$ cat src/rtl/axi_reg_arbiter.sv
// Two-requester round-robin arbiter driving a single-beat AXI master.
// One transaction in flight; all outputs come straight from flops.
module axi_reg_arbiter #(
   parameter int ADDR_W = 32,
   parameter int ID_W   = 4
) (
   input  logic                clk,
   input  logic                areset,
   input  logic [1:0]          req_i,
   input  logic [1:0]          we_i,
   input  logic [2*ADDR_W-1:0] addr_i,
   input  logic [63:0]         wdata_i,
   input  logic [7:0]          wstrb_i,
   output logic [1:0]          ack_o,
   output logic [31:0]         rdata_o,
   output logic [1:0]          resp_o,
   output logic                busy_o,
   output logic [ID_W-1:0]     m_awid_o,
   output logic [ADDR_W-1:0]   m_awaddr_o,
   output logic                m_awvalid_o,
   input  logic                m_awready_i,
   output logic [ID_W-1:0]     m_wid_o,
   output logic [31:0]         m_wdata_o,
   output logic [3:0]          m_wstrb_o,
   output logic                m_wlast_o,
   output logic                m_wvalid_o,
   input  logic                m_wready_i,
   input  logic [ID_W-1:0]     m_bid_i,
   input  logic [1:0]          m_bresp_i,
   input  logic                m_bvalid_i,
   output logic                m_bready_o,
   output logic [ID_W-1:0]     m_arid_o,
   output logic [ADDR_W-1:0]   m_araddr_o,
   output logic                m_arvalid_o,
   input  logic                m_arready_i,
   input  logic [31:0]         m_rdata_i,
   input  logic                m_rvalid_i,
   output logic                m_rready_o
);

   typedef enum logic [2:0] {
      IDLE,
      WRITE,
      WRESP,
      RADDR,
      RDATA,
      DONE
   } state_e;

   state_e              state_q, state_d;
   logic                grant_q, grant_d;
   logic                last_q, last_d;
   logic [ADDR_W-1:0]   addr_q, addr_d;
   logic [31:0]         wdata_q, wdata_d;
   logic [3:0]          wstrb_q, wstrb_d;
   logic                awvalid_q, awvalid_d;
   logic                wvalid_q, wvalid_d;
   logic                arvalid_q, arvalid_d;
   logic                bready_q, bready_d;
   logic                rready_q, rready_d;
   logic [1:0]          ack_q, ack_d;
   logic                busy_q, busy_d;
   logic [31:0]         rdata_q, rdata_d;
   logic [1:0]          resp_q, resp_d;

   logic                g;
   logic [ID_W-1:0]     id;

   // B ID is not checked: only one transaction is ever outstanding.
   logic                unused_bid;
   assign unused_bid = ^m_bid_i;

   // Winner: sole requester, or on a tie the one not served last.
   always_comb begin
      g = ~last_q;
      if (req_i == 2'b01) g = 1'b0;
      if (req_i == 2'b10) g = 1'b1;
   end

   // Next-state and registered-output logic for the sequencer.
   always_comb begin
      state_d   = state_q;
      grant_d   = grant_q;
      last_d    = last_q;
      addr_d    = addr_q;
      wdata_d   = wdata_q;
      wstrb_d   = wstrb_q;
      awvalid_d = awvalid_q;
      wvalid_d  = wvalid_q;
      arvalid_d = arvalid_q;
      bready_d  = bready_q;
      rready_d  = rready_q;
      ack_d     = 2'b00;
      busy_d    = busy_q;
      rdata_d   = rdata_q;
      resp_d    = resp_q;
      unique case (state_q)
         IDLE: begin
            if (|req_i) begin
               grant_d = g;
               last_d  = g;
               busy_d  = 1'b1;
               addr_d  = g ? addr_i[2*ADDR_W-1:ADDR_W] : addr_i[ADDR_W-1:0];
               wdata_d = g ? wdata_i[63:32] : wdata_i[31:0];
               wstrb_d = g ? wstrb_i[7:4] : wstrb_i[3:0];
               if (we_i[g]) begin
                  awvalid_d = 1'b1;
                  wvalid_d  = 1'b1;
                  state_d   = WRITE;
               end else begin
                  arvalid_d = 1'b1;
                  state_d   = RADDR;
               end
            end
         end
         WRITE: begin
            awvalid_d = awvalid_q & ~m_awready_i;
            wvalid_d  = wvalid_q & ~m_wready_i;
            if (!awvalid_d && !wvalid_d) begin
               bready_d = 1'b1;
               state_d  = WRESP;
            end
         end
         WRESP: begin
            if (m_bvalid_i) begin
               resp_d   = m_bresp_i;
               bready_d = 1'b0;
               ack_d    = grant_q ? 2'b10 : 2'b01;
               state_d  = DONE;
            end
         end
         RADDR: begin
            if (m_arready_i) begin
               arvalid_d = 1'b0;
               rready_d  = 1'b1;
               state_d   = RDATA;
            end
         end
         RDATA: begin
            if (m_rvalid_i) begin
               rdata_d  = m_rdata_i;
               resp_d   = 2'b00;
               rready_d = 1'b0;
               ack_d    = grant_q ? 2'b10 : 2'b01;
               state_d  = DONE;
            end
         end
         DONE: begin
            busy_d  = 1'b0;
            state_d = IDLE;
         end
         default: begin
            state_d = IDLE;
         end
      endcase
   end

   // State and output registers; reset aborts any transaction.
   always_ff @(posedge clk or posedge areset) begin
      if (areset) begin
         state_q   <= IDLE;
         grant_q   <= 1'b0;
         last_q    <= 1'b1;
         addr_q    <= '0;
         wdata_q   <= '0;
         wstrb_q   <= '0;
         awvalid_q <= 1'b0;
         wvalid_q  <= 1'b0;
         arvalid_q <= 1'b0;
         bready_q  <= 1'b0;
         rready_q  <= 1'b0;
         ack_q     <= 2'b00;
         busy_q    <= 1'b0;
         rdata_q   <= '0;
         resp_q    <= 2'b00;
      end else begin
         state_q   <= state_d;
         grant_q   <= grant_d;
         last_q    <= last_d;
         addr_q    <= addr_d;
         wdata_q   <= wdata_d;
         wstrb_q   <= wstrb_d;
         awvalid_q <= awvalid_d;
         wvalid_q  <= wvalid_d;
         arvalid_q <= arvalid_d;
         bready_q  <= bready_d;
         rready_q  <= rready_d;
         ack_q     <= ack_d;
         busy_q    <= busy_d;
         rdata_q   <= rdata_d;
         resp_q    <= resp_d;
      end
   end

   assign id          = {{(ID_W-1){1'b0}}, grant_q};
   assign ack_o       = ack_q;
   assign rdata_o     = rdata_q;
   assign resp_o      = resp_q;
   assign busy_o      = busy_q;
   assign m_awid_o    = id;
   assign m_awaddr_o  = addr_q;
   assign m_awvalid_o = awvalid_q;
   assign m_wid_o     = id;
   assign m_wdata_o   = wdata_q;
   assign m_wstrb_o   = wstrb_q;
   assign m_wlast_o   = 1'b1;
   assign m_wvalid_o  = wvalid_q;
   assign m_bready_o  = bready_q;
   assign m_arid_o    = id;
   assign m_araddr_o  = addr_q;
   assign m_arvalid_o = arvalid_q;
   assign m_rready_o  = rready_q;

endmodule
$ cat config.mk
export PLATFORM = ihp-sg13g2
export DESIGN_NAME = axi_reg_arbiter
export DESIGN_NICKNAME = d
export VERILOG_FILES = /design/src/rtl/axi_reg_arbiter.sv
export SDC_FILE = /design/constraint.sdc
export NUM_CORES = 1
export LEC_CHECK = 0
export BUFFER_PORTS_ARGS = -buffer_cell sg13g2_buf_4
export CAP_MARGIN = 5
export CELL_PAD_IN_SITES_DETAIL_PLACEMENT = 0
export CELL_PAD_IN_SITES_GLOBAL_PLACEMENT = 1
export CORE_UTILIZATION = 37
export CTS_CLUSTER_SIZE = 6
export DETAILED_ROUTE_END_ITERATION = 16
export GPL_TIMING_DRIVEN = 0
export PLACE_DENSITY_LB_ADDON = 0.1
export SYNTH_ARGS = -nofsm -noshare
export SYNTH_HDL_FRONTEND = slang
export SYNTH_SLANG_ARGS = --single-unit
$ cat constraint.sdc
create_clock -name clk -period 2.69 [get_ports clk]
set_clock_uncertainty 0.15 [all_clocks]
set_input_delay 0.1345 -clock clk [delete_from_list [all_inputs] [get_ports clk]]
set_output_delay 0.1345 -clock clk [all_outputs]
set_load 0.05 [all_outputs]
==> flow_metrics.py, run 1 <==
metrics = {
    "run_status": {
        "status": "finished, violations left",
        "violations": "max-fanout violations",
    },
    "setup_path": {
        "cp_cell_sequence": "dlygate4sd3_1 -> buf_16 -> nand2b_2 -> a21oi_2 -> buf_16 -> buf_16 -> buf_1 -> mux2_1 -> dlygate4sd3_1 -> mux2_1",
        "worstSetupEndpointType": "flop",
        "crit_buf_inv": 6,
        "endpoint": "m_araddr_o[13]",
        "cp_common_cell": "buf_16",
        "rr_startpoint": "state_q[0]",
        "worst_ep_arrival_time_ps": 2080,
        "r2r_end": "m_awvalid_o",
        "slowest_delay_ps": 430,
        "crit_family": "buffers and inverters",
        "crit_type": "input port to flop",
        "critPathLaunch": "req_i[1]",
        "worstPathRequired_ps": 2780,
        "r2r_slack_ps": 780,
        "worst-path-stages": 10,
        "cpMaxStageDelayCell": "dlygate4sd3_1",
        "start_kind": "input port",
        "reg2reg_depth": 8,
        "cp_max_fo": 8,
    },
    "clocking": {
        "cts_buffer_depth": 3,
        "htree_levels": 5,
        "postCtsHoldBufs": 174,
        "insertion_delay_ps": 370,
        "cts-buffers-inserted": 49,
        "ctsResizeCount": 0,
        "path_clk_slew_ps": 20,
        "root_buffer": "buf_8",
        "cts_tree": "built",
        "cts_setup_buffers": 0,
        "clock-sinks": 115,
    },
    "synth": {
        "synth_cells": 430,
        "synth_comb_area_leader": "multiplexers",
        "synth_common_cells": "mux2_1 (173), dfrbpq_1 (115), buf_1 (45)",
        "synth_top_cell_area_share_pct": 53.5,
        "synth_cell_types": 32,
        "synth_seq_area_share_pct": 53.5,
        "syn_area_sq_mm": 0.0105,
        "synth_top_cell_by_area": "dfrbpq_1",
        "synth-compound-area-share_pct": 2.27,
        "yosys.area_share.xor_xnor_pct": 0,
        "yosysWarnings": 1,
        "avgSynthCellArea_sq_um": 24.5,
        "ys_ff_latch": 115,
        "yosysMostFrequentCell": "mux2_1",
        "synthMuxAreaShare_pct": 29.8,
        "synth_flop_cell": "dfrbpq_1",
        "yosys.area_share.simple_pct": 3.43,
        "synth.area.top_cells": "dfrbpq_1 (54%), mux2_1 (30%), buf_16 (3.9%), buf_8 (3.1%), buf_1 (3.1%)",
    },
    "placed_design": {
        "preCtsSetupSlack_ps": 770,
        "post-place-cells": 802,
        "port_buffers": 323,
        "gp_congestion": 0.646,
        "dp_hpwl_microns": 24700,
    },
    "global_route": {
        "grt.busiest_layer": "Metal2",
        "antenna_found_initial": 0,
        "grt_max_degree": 17,
        "grt_pass1_vias": 5981,
        "use_metal3_pct": 17.2,
        "grt_util_metal4_pct": 0.0644,
        "overflow": 0,
        "grt_usage_pct": 10.9,
        "grt_pass1_wl_microns": 49300,
        "grtUsagemetal2_pct": 27.5,
    },
    "power_and_ir_drop": {
        "max-vdd-ir-drop_mv": 6.76,
        "leakagePower_nw": 764,
        "cellPowerDensity_mw_per_mm2": 597,
    },
    "cells_and_area": {
        "num-fill-cells": 1077,
        "multi_input_area_sq_mm": 0.00374,
        "regArea_sq_mm": 0.00563,
        "syn2layout_area_growth_pct": 90.8,
        "drive_above_1_share_pct": 38.8,
        "fin_nets": 1218,
        "fin_util_pct": 71.9,
        "antennaDiodeCount": 0,
        "stdcell_count": 1044,
    },
    "timing": {
        "slew_viol_final": 0,
        "rsz0062_at_grt": "no",
        "period_share_pct": 74.2,
        "setup_ws_ps": 695,
        "period_minus_slack_ps": 2000,
        "fmax_mhz": 501,
        "finalSetupViolCount": 0,
        "worst_pin_slew_ps": 357,
        "drv_fanout": 1,
        "holdWs_ps": 32.5,
        "hold_viol": 0,
        "slew_headroom_pct": 85.8,
    },
    "routing": {
        "dr.pass1.iters": 4,
        "routed_wl_microns": 34000,
        "drc_errors": 0,
        "viasPerCell": 5.13,
        "vias": 5359,
        "drtIter0Drc": 184,
        "wire_per_inst_microns": 32.6,
        "final_antenna_net_count": 0,
    },
    "floorplanning": {
        "die_x_microns": 204,
        "core_region_area_sq_mm": 0.0279,
        "n_tap_cell": 0,
        "dieArea_sq_mm": 0.0415,
        "start_util_pct": 37.7,
        "fp.dieH_microns": 204,
        "rows": 44,
        "pin_count": 340,
    },
    "job": {
        "drv_cap": 0,
    },
    "min_path": {
        "min_path_type": "input port to flop",
    },
}
[through the flow]
stage | area [sq um] | TNS (ps) | power, W
final | 20100 | 0 | 0.0120
after global routing | 20100 | 0 | 0.0124
after CTS | 20000 | 0 | 0.0120
after detailed placement | 15600 | 0 | 0.00910
after global placement | 15300 | -66880 | 0.00901
after floorplan | 10600 | 0 | 0.00718
[final cells by class]
cell class	count	area share, %
clock buffers	49	7.49
tie cells	10	0.361
multi-input cells	234	18.6
inverters	9	0.244
repair buffers	544	39.5
flip-flops and latches	115	28.1
plain buffers	70	5.42
clock inverters	13	0.352
[layer usage]
metal / routed length [microns] / vias up
Metal5: 0 / -
Metal4: 361 / 0
Metal3: 15300 / 50
Metal2: 18400 / 2537
Metal1: - / 2772
[worst reg2reg max path: cells and delay by family (launching register included)]
| family | cells | stage delay (ps) |
|---|---|---|
| DFF | 1 | 160 |
| AOI/OAI and AO/OA | 1 | 120 |
| and+or+nand+nor | 2 | 360 |
| buffers and inverters | 5 | 1020 |
[how the worst min path moves through the flow]
| stage | from | slack (ps) | cells after the start | endpoint |
|---|---|---|---|---|
| 2_1_floorplan | m_awready_i | 60 | 1 | m_awvalid_o |
| 3_3_place_gp | m_arvalid_o | 140 | 2 | m_arvalid_o |
| 3_5_place_dp | m_arvalid_o | 140 | 2 | m_arvalid_o |
| 4_1_cts | wstrb_i[1] | -70 | 3 | m_wstrb_o[1] |
| 5_1_grt | we_i[1] | 30 | 5 | m_wvalid_o |
| 6_report | we_i[1] | 30 | 5 | m_wvalid_o |
[sequential cells by signal (all words and copies together) (netlist names), 2 cells and up]
register,count
ack_o,2
m_wstrb_o,4
m_araddr_o,32
rdata_o,32
state_q,3
m_wdata_o,32
resp_o,2
[cell families after synthesis]
| family | count (synthesis) |
|---|---|
| mux | 173 |
| flops | 115 |
| buf+inv | 79 |
| simple gates | 38 |
| compound gates | 23 |
| other cells | 2 |
[placed cells by master (no fill, tap or decap), types with 2 or more instances in the layout]
cell type / count
a21o_1: 3
buf_16: 25
buf_4: 324
mux2_1: 173
nand3_1: 4
buf_1: 86
a22oi_1: 5
a21oi_1: 7
nor2b_1: 5
nor2_1: 8
and2_1: 5
nand2_1: 4
buf_8: 47
dfrbpq_1: 115
tielo: 9
nor2_2: 2
dlygate4sd3_1: 180
o21ai_1: 6
inv_1: 22
[where the power goes]
part / internal (W) / switching [W] / total (W)
clock network: 0.00177 / 0.000704 / 0.00248
logic: 0.00272 / 0.00292 / 0.00564
registers: 0.00349 / 0.000378 / 0.00387
(Power assumes the default switching activity.)
==> inputs of run 2 (changes only) <==
--- a/config.mk
+++ b/config.mk
@@ -9,7 +9,7 @@
 export CAP_MARGIN = 5
 export CELL_PAD_IN_SITES_DETAIL_PLACEMENT = 0
 export CELL_PAD_IN_SITES_GLOBAL_PLACEMENT = 1
-export CORE_UTILIZATION = 37
+export CORE_UTILIZATION = 34
 export CTS_CLUSTER_SIZE = 6
 export DETAILED_ROUTE_END_ITERATION = 16
 export GPL_TIMING_DRIVEN = 0
==> constraint.sdc (replaced) <==
create_clock -name clk -period 1.62 [get_ports clk]
set_clock_uncertainty 0.15 [all_clocks]
set_input_delay 0.081 -clock clk [delete_from_list [all_inputs] [get_ports clk]]
set_output_delay 0.081 -clock clk [all_outputs]
set_load 0.05 [all_outputs]
==> run 2 against run 1 <==
Effect of this change: the flow still finishes with violations (max-fanout violations); sequential cell count unchanged; sequential power rose by 66%; global-route usage down 0.65 points; non-clock buffer count increased by 7; first-iteration DRC count down 15%; worst setup slack got worse by 600 ps; clock power up 67%; register-to-register slack got worse by 690 ps; count of clock-buffer cells in the layout unchanged; utilization is 5.7 points lower; total power increased by 65%; via count rose by 1.6%; critical path type is now flop to flop.
==> flow_metrics.py, run 2 (synthesis results as in run 1) <==
metrics = {
    "power_and_ir_drop": {
        "pwr-share-comb_pct": 46.5,
        "p_int_w": 0.0131,
        "max-vdd-ir-drop_mv": 14.7,
        "cellPowerDensity_mw_per_mm2": 976,
        "leakagePower_nw": 924,
        "p_seq_share_pct": 32.6,
        "switching_power_w": 0.00663,
        "p_clk_share_pct": 20.9,
        "swShare_pct": 33.6,
    },
    "setup_path": {
        "r2r_end": "rdata_o[29]",
        "cp_max_fo": 8,
        "reg2reg_depth": 7,
        "crit_type": "flop to flop",
        "rr_startpoint": "state_q[0]",
        "start_kind": "flop",
        "worst_ep_arrival_time_ps": 1620,
        "worstSetupEndpointType": "flop",
        "r2r_slack_ps": 90,
        "worstPathRequired_ps": 1720,
    },
    "cells_and_area": {
        "regArea_sq_mm": 0.00563,
        "antennaDiodeCount": 0,
        "layout_commonest_cell": "buf_4",
        "num-fill-cells": 1275,
        "fin_nets": 1225,
        "drive_above_1_share_pct": 39.6,
        "stdcell_area_sq_mm": 0.0202,
        "final_cell_mix": "buf_4 (325), dlygate4sd3_1 (185), mux2_1 (173)",
        "syn2layout_area_growth_pct": 92.1,
        "fin_util_pct": 66.2,
        "stdcell_count": 1051,
        "multi_input_area_sq_mm": 0.00374,
    },
    "clocking": {
        "cts_buffer_depth": 3,
        "path_clk_slew_ps": 30,
        "root_buffer": "buf_8",
        "cts_tree": "built",
        "htree_levels": 5,
        "cts-buffers-inserted": 49,
        "insertion_delay_ps": 370,
        "clock-sinks": 115,
    },
    "floorplanning": {
        "n_tap_cell": 0,
        "die_x_microns": 211,
        "start_util_pct": 34.5,
        "pin_count": 340,
        "core_region_area_sq_mm": 0.0305,
        "dieArea_sq_mm": 0.0445,
        "rows": 46,
        "fp.dieH_microns": 211,
    },
    "global_route": {
        "use_metal3_pct": 16.7,
        "grtUsagemetal2_pct": 25.1,
        "grt_max_degree": 17,
        "grt_pass1_wl_microns": 50300,
        "grt_usage_pct": 10.3,
        "grt.busiest_layer": "Metal2",
        "grt_pass1_vias": 6232,
        "overflow": 0,
        "antenna_found_initial": 0,
        "grt_util_metal4_pct": 0.119,
    },
    "placed_design": {
        "post-place-cells": 800,
        "placed_cell_area_sq_mm": 0.0156,
        "port_buffers": 323,
        "preCtsSetupSlack_ps": -297,
        "dp_hpwl_microns": 25000,
        "gp_congestion": 0.633,
    },
    "min_path": {
        "holdPathStages": 3,
        "whs_endpoint": "m_wvalid_o",
        "min_path_type": "input port to flop",
        "hp-start": "m_wready_i",
    },
    "routing": {
        "final_antenna_net_count": 0,
        "drc_errors": 0,
        "wl_metal2_microns": 18500,
        "drtIter0Drc": 157,
        "wire_per_inst_microns": 33.2,
        "vias": 5445,
        "routed_wl_microns": 34900,
        "viasPerCell": 5.18,
        "dr.pass1.iters": 4,
        "wl_metal3_microns": 15800,
        "wl_metal4_microns": 565,
    },
    "timing": {
        "period_share_pct": 94.2,
        "finalSetupViolCount": 0,
        "rsz0062_at_grt": "no",
        "fmax_mhz": 655,
        "setup_ws_ps": 94.1,
        "period_minus_slack_ps": 1530,
        "tns_ps": 0,
        "slew_viol_final": 0,
        "hold_viol": 0,
        "worst_pin_slew_ps": 277,
        "slew_headroom_pct": 89.0,
        "drv_fanout": 1,
    },
    "job": {
        "drv_cap": 0,
    },
    "run_status": {
        "status": "finished, violations left",
        "violations": "max-fanout violations",
    },
}
[run 2: cell types whose count changed in the layout (fill, tap and decap cells not counted), sizes merged]
cell and delta:
dlygate4sd3 +5, buf +1, dlygate4sd2 +1
[run 2: per-stage QoR]
stage               power [W]  hold WS (ps)
floorplan              0.0119          10.6
global placement       0.0149          94.6
detailed placement     0.0151           105
CTS                    0.0197          -135
global route           0.0205           102
finish                 0.0197           106
[run 2: critical path, cell delays in order (launching register included)]
cell,delay [ps]
dfrbpq_1,170
buf_4,70
buf_2,120
nor2_2,110
and3_1,160
buf_8,100
mux2_1,150
dlygate4sd3_1,380
[run 2: area by class of cell]
| cell class | instances | share of cell area [%] |
|---|---|---|
| Timing Repair Buffer | 551 | 39.8 |
| Sequential cell | 115 | 27.9 |
| Multi-Input combinational cell | 234 | 18.5 |
| Buffer | 70 | 5.39 |
| Tie cell | 10 | 0.359 |
| Clock inverter | 13 | 0.350 |
| Clock buffer | 49 | 7.44 |
| Inverter | 9 | 0.251 |
[run 2: worst max-delay path by stage]
stage | slack [ps] | end | from
final | 90 | rdata_o[29] | state_q[0]
after global routing | 20 | m_araddr_o[14] | state_q[1]
after CTS | 3 | m_wdata_o[9] | state_q[0]
after detailed placement | -300 | last_q | state_q[0]
after global placement | -340 | m_araddr_o[6] | areset
after floorplan | 170 | ack_o[0] | areset
[run 2: timing repair]
item | 4_1_cts | 5_1_grt
pin swaps | 0 | 2
setup endpoints to repair | 47 | 56
gates resized for setup | 5 | 7
hold buffers | 173 | 13
hold endpoints to repair | 119 | 14
gates cloned | 0 | 0
setup buffers | 0 | 3
[run 2: layer usage]
layer	share of wire, %	vias to the layer above
Metal5	0	-
Metal4	1.6	2
Metal3	45	66
Metal2	53	2589
Metal1	-	2788
[run 2: power by group through the flow]
stage | clock network (W) | registers [W] | logic [W]
floorplan | 0 | 0.00839 | 0.00351
global placement | 0 | 0.00642 | 0.00853
detailed placement | 0 | 0.00641 | 0.00869
CTS | 0.00415 | 0.00642 | 0.00911
global route | 0.00433 | 0.00654 | 0.00960
finish | 0.00413 | 0.00643 | 0.00918
==> inputs of run 3 (changes only) <==
--- a/config.mk
+++ b/config.mk
@@ -9,11 +9,14 @@
 export CAP_MARGIN = 5
 export CELL_PAD_IN_SITES_DETAIL_PLACEMENT = 0
 export CELL_PAD_IN_SITES_GLOBAL_PLACEMENT = 1
+export CORE_MARGIN = 20
 export CORE_UTILIZATION = 34
 export CTS_CLUSTER_SIZE = 6
 export DETAILED_ROUTE_END_ITERATION = 16
 export GPL_TIMING_DRIVEN = 0
 export PLACE_DENSITY_LB_ADDON = 0.1
+export RECOVER_POWER = 100
+export SKIP_CTS_REPAIR_TIMING = 1
 export SYNTH_ARGS = -nofsm -noshare
 export SYNTH_HDL_FRONTEND = slang
 export SYNTH_SLANG_ARGS = --single-unit
==> run 3 against run 2 <==
Effect of this change: the run ends with negative hold slack, max-fanout violations unresolved; count of clock-buffer cells in the layout stayed put; via count decreased by 2.3%; sequential power shrank 1%; maximum frequency fell by 2.9%; cell count fell by 1.4%; combinational power fell by 15%; utilization decreased by 3.4 points; sequential share of layout area increased by 2.2 points; non-clock buffer count down 15; largest cell class unchanged.
==> flow_metrics.py, run 3 (synthesis results as in run 1) <==
metrics = {
    "run_status": {
        "status": "finished, violations left",
        "violations": "negative hold slack, max-fanout violations",
    },
    "power_and_ir_drop": {
        "p_clk_share_pct": 22.5,
        "leakagePower_nw": 920,
        "pwr-share-comb_pct": 42.7,
        "switching_power_w": 0.00646,
        "cellPowerDensity_mw_per_mm2": 973,
        "p_total_w": 0.0182,
        "max-vdd-ir-drop_mv": 8.76,
        "p_int_w": 0.0118,
        "p_seq_share_pct": 34.8,
        "swShare_pct": 35.4,
    },
    "global_route": {
        "overflow": 0,
        "grt_usage_pct": 8.58,
        "grt_pass1_vias": 5227,
        "grt_pass1_wl_microns": 42900,
        "grt_max_degree": 17,
        "antenna_found_initial": 0,
    },
    "timing": {
        "drv_fanout": 1,
        "rsz0062_at_grt": "no",
        "period_minus_slack_ps": 1570,
        "period_share_pct": 97.0,
        "slew_viol_final": 0,
        "fmax_mhz": 636,
        "tns_ps": 0,
        "hold_viol": 10,
        "slew_headroom_pct": 88.2,
        "worst_pin_slew_ps": 296,
        "finalSetupViolCount": 0,
        "holdWs_ps": -123,
    },
    "setup_path": {
        "r2r_slack_ps": 80,
        "crit_type": "input port to flop",
        "cp_max_fo": 7,
        "worst_ep_arrival_time_ps": 1670,
        "start_kind": "input port",
        "rr_startpoint": "state_q[0]",
        "worstPathRequired_ps": 1720,
        "r2r_end": "rdata_o[10]",
        "reg2reg_depth": 8,
        "worstSetupEndpointType": "flop",
    },
    "floorplanning": {
        "rows": 45,
        "die_x_microns": 216,
        "pin_count": 340,
        "core_region_area_sq_mm": 0.0299,
        "start_util_pct": 35.2,
        "n_tap_cell": 0,
        "fp.dieH_microns": 216,
        "dieArea_sq_mm": 0.0466,
    },
    "min_path": {
        "hp-start": "wdata_i[42]",
        "min_path_type": "input port to flop",
        "holdPathStages": 3,
        "whs_endpoint": "m_wdata_o[10]",
    },
    "clocking": {
        "htree_levels": 5,
        "cts_tree": "built",
        "path_clk_slew_ps": 20,
        "clock-sinks": 115,
        "root_buffer": "buf_8",
        "insertion_delay_ps": 370,
        "cts_buffer_depth": 3,
        "cts-buffers-inserted": 49,
    },
    "routing": {
        "dr.pass1.iters": 4,
        "drtIter0Drc": 160,
        "final_antenna_net_count": 0,
        "viasPerCell": 5.13,
        "vias": 5319,
        "drc_errors": 0,
        "wire_per_inst_microns": 33.0,
        "routed_wl_microns": 34200,
    },
    "cells_and_area": {
        "drive_above_1_share_pct": 25.3,
        "fin_nets": 1210,
        "layout_commonest_cell": "buf_1",
        "antennaDiodeCount": 0,
        "final_cell_mix": "buf_1 (226), buf_4 (179), mux2_1 (173), dlygate4sd3_1 (173), dfrbpq_1 (115)",
        "syn2layout_area_growth_pct": 78.1,
    },
    "placed_design": {
        "port_buffers": 323,
        "dp_hpwl_microns": 25700,
        "gp_congestion": 0.629,
    },
    "job": {
        "drv_cap": 0,
    },
}
run 3: cell types whose count changed in the layout (fill, tap and decap cells not counted), moves of 2 or more:
cell           previous run  this run
buf_1                    78       226
buf_4                   325       179
dlygate4sd3_1           185       173
buf_8                    47        43
buf_16                   25        22
buf_2                     9        11
run 3: power groups by stage:
stage / registers [W] / clock network (W) / logic, W
3_3_place_gp: 0.00640 / 0 / 0.00855
5_1_grt: 0.00647 / 0.00431 / 0.00821
4_1_cts: 0.00642 / 0.00414 / 0.00872
2_1_floorplan: 0.00839 / 0 / 0.00351
3_5_place_dp: 0.00641 / 0 / 0.00873
6_report: 0.00634 / 0.00410 / 0.00779
run 3: area by class of cell:
type | count | area (sq um)
fill | 1395 | 11100
clock buffer | 49 | 1500
timing repair buffer | 536 | 6770
tie | 10 | 72.6
buffer | 70 | 913
sequential | 115 | 5630
clock inverter | 13 | 70.8
multi-input combinational | 234 | 3730
inverter | 9 | 49.0
run 3: per-layer routing:
layer	global-route usage, %	share of wire [%]	up-vias	wire, microns
Metal5	0	0	-	0
Metal4	0	1.3	0	457
Metal3	15.1	47	52	16000
Metal1	-	-	2749	-
Metal2	19.6	52	2518	17700
run 3: how the worst max path moves through the flow:
stage / endpoint / slack, ps / startpoint / cells past startpoint
floorplan: ack_o[0] / 170 / areset / 1
global placement: m_araddr_o[3] / -320 / areset / 2
detailed placement: m_araddr_o[19] / -270 / state_q[0] / 8
CTS: m_araddr_o[25] / -280 / state_q[0] / 8
global route: m_wdata_o[23] / 5 / state_q[0] / 8
finish: m_araddr_o[11] / 50 / req_i[0] / 9
run 3: critical path, stage by stage:
cell and delay [ps]:
dlygate4sd3_1 380, buf_8 90, nand2b_2 50, a21oi_1 170
buf_16 140, buf_1 110, mux2_1 170, dlygate4sd3_1 380
mux2_1 110
run 3: metrics by stage:
| step | worst slack [ps] | area (sq um) | utilization [%] | instances |
|---|---|---|---|---|
| global placement | -325 | 15300 | 51.1 | 761 |
| floorplan | 173 | 10600 | - | 438 |
| detailed placement | -270 | 15600 | 52.1 | 801 |
| global route | 4.93 | 18800 | 62.7 | 1036 |
| finish | 48.8 | 18800 | 62.7 | 1036 |
| CTS | -282 | 17100 | 57.4 | 863 |
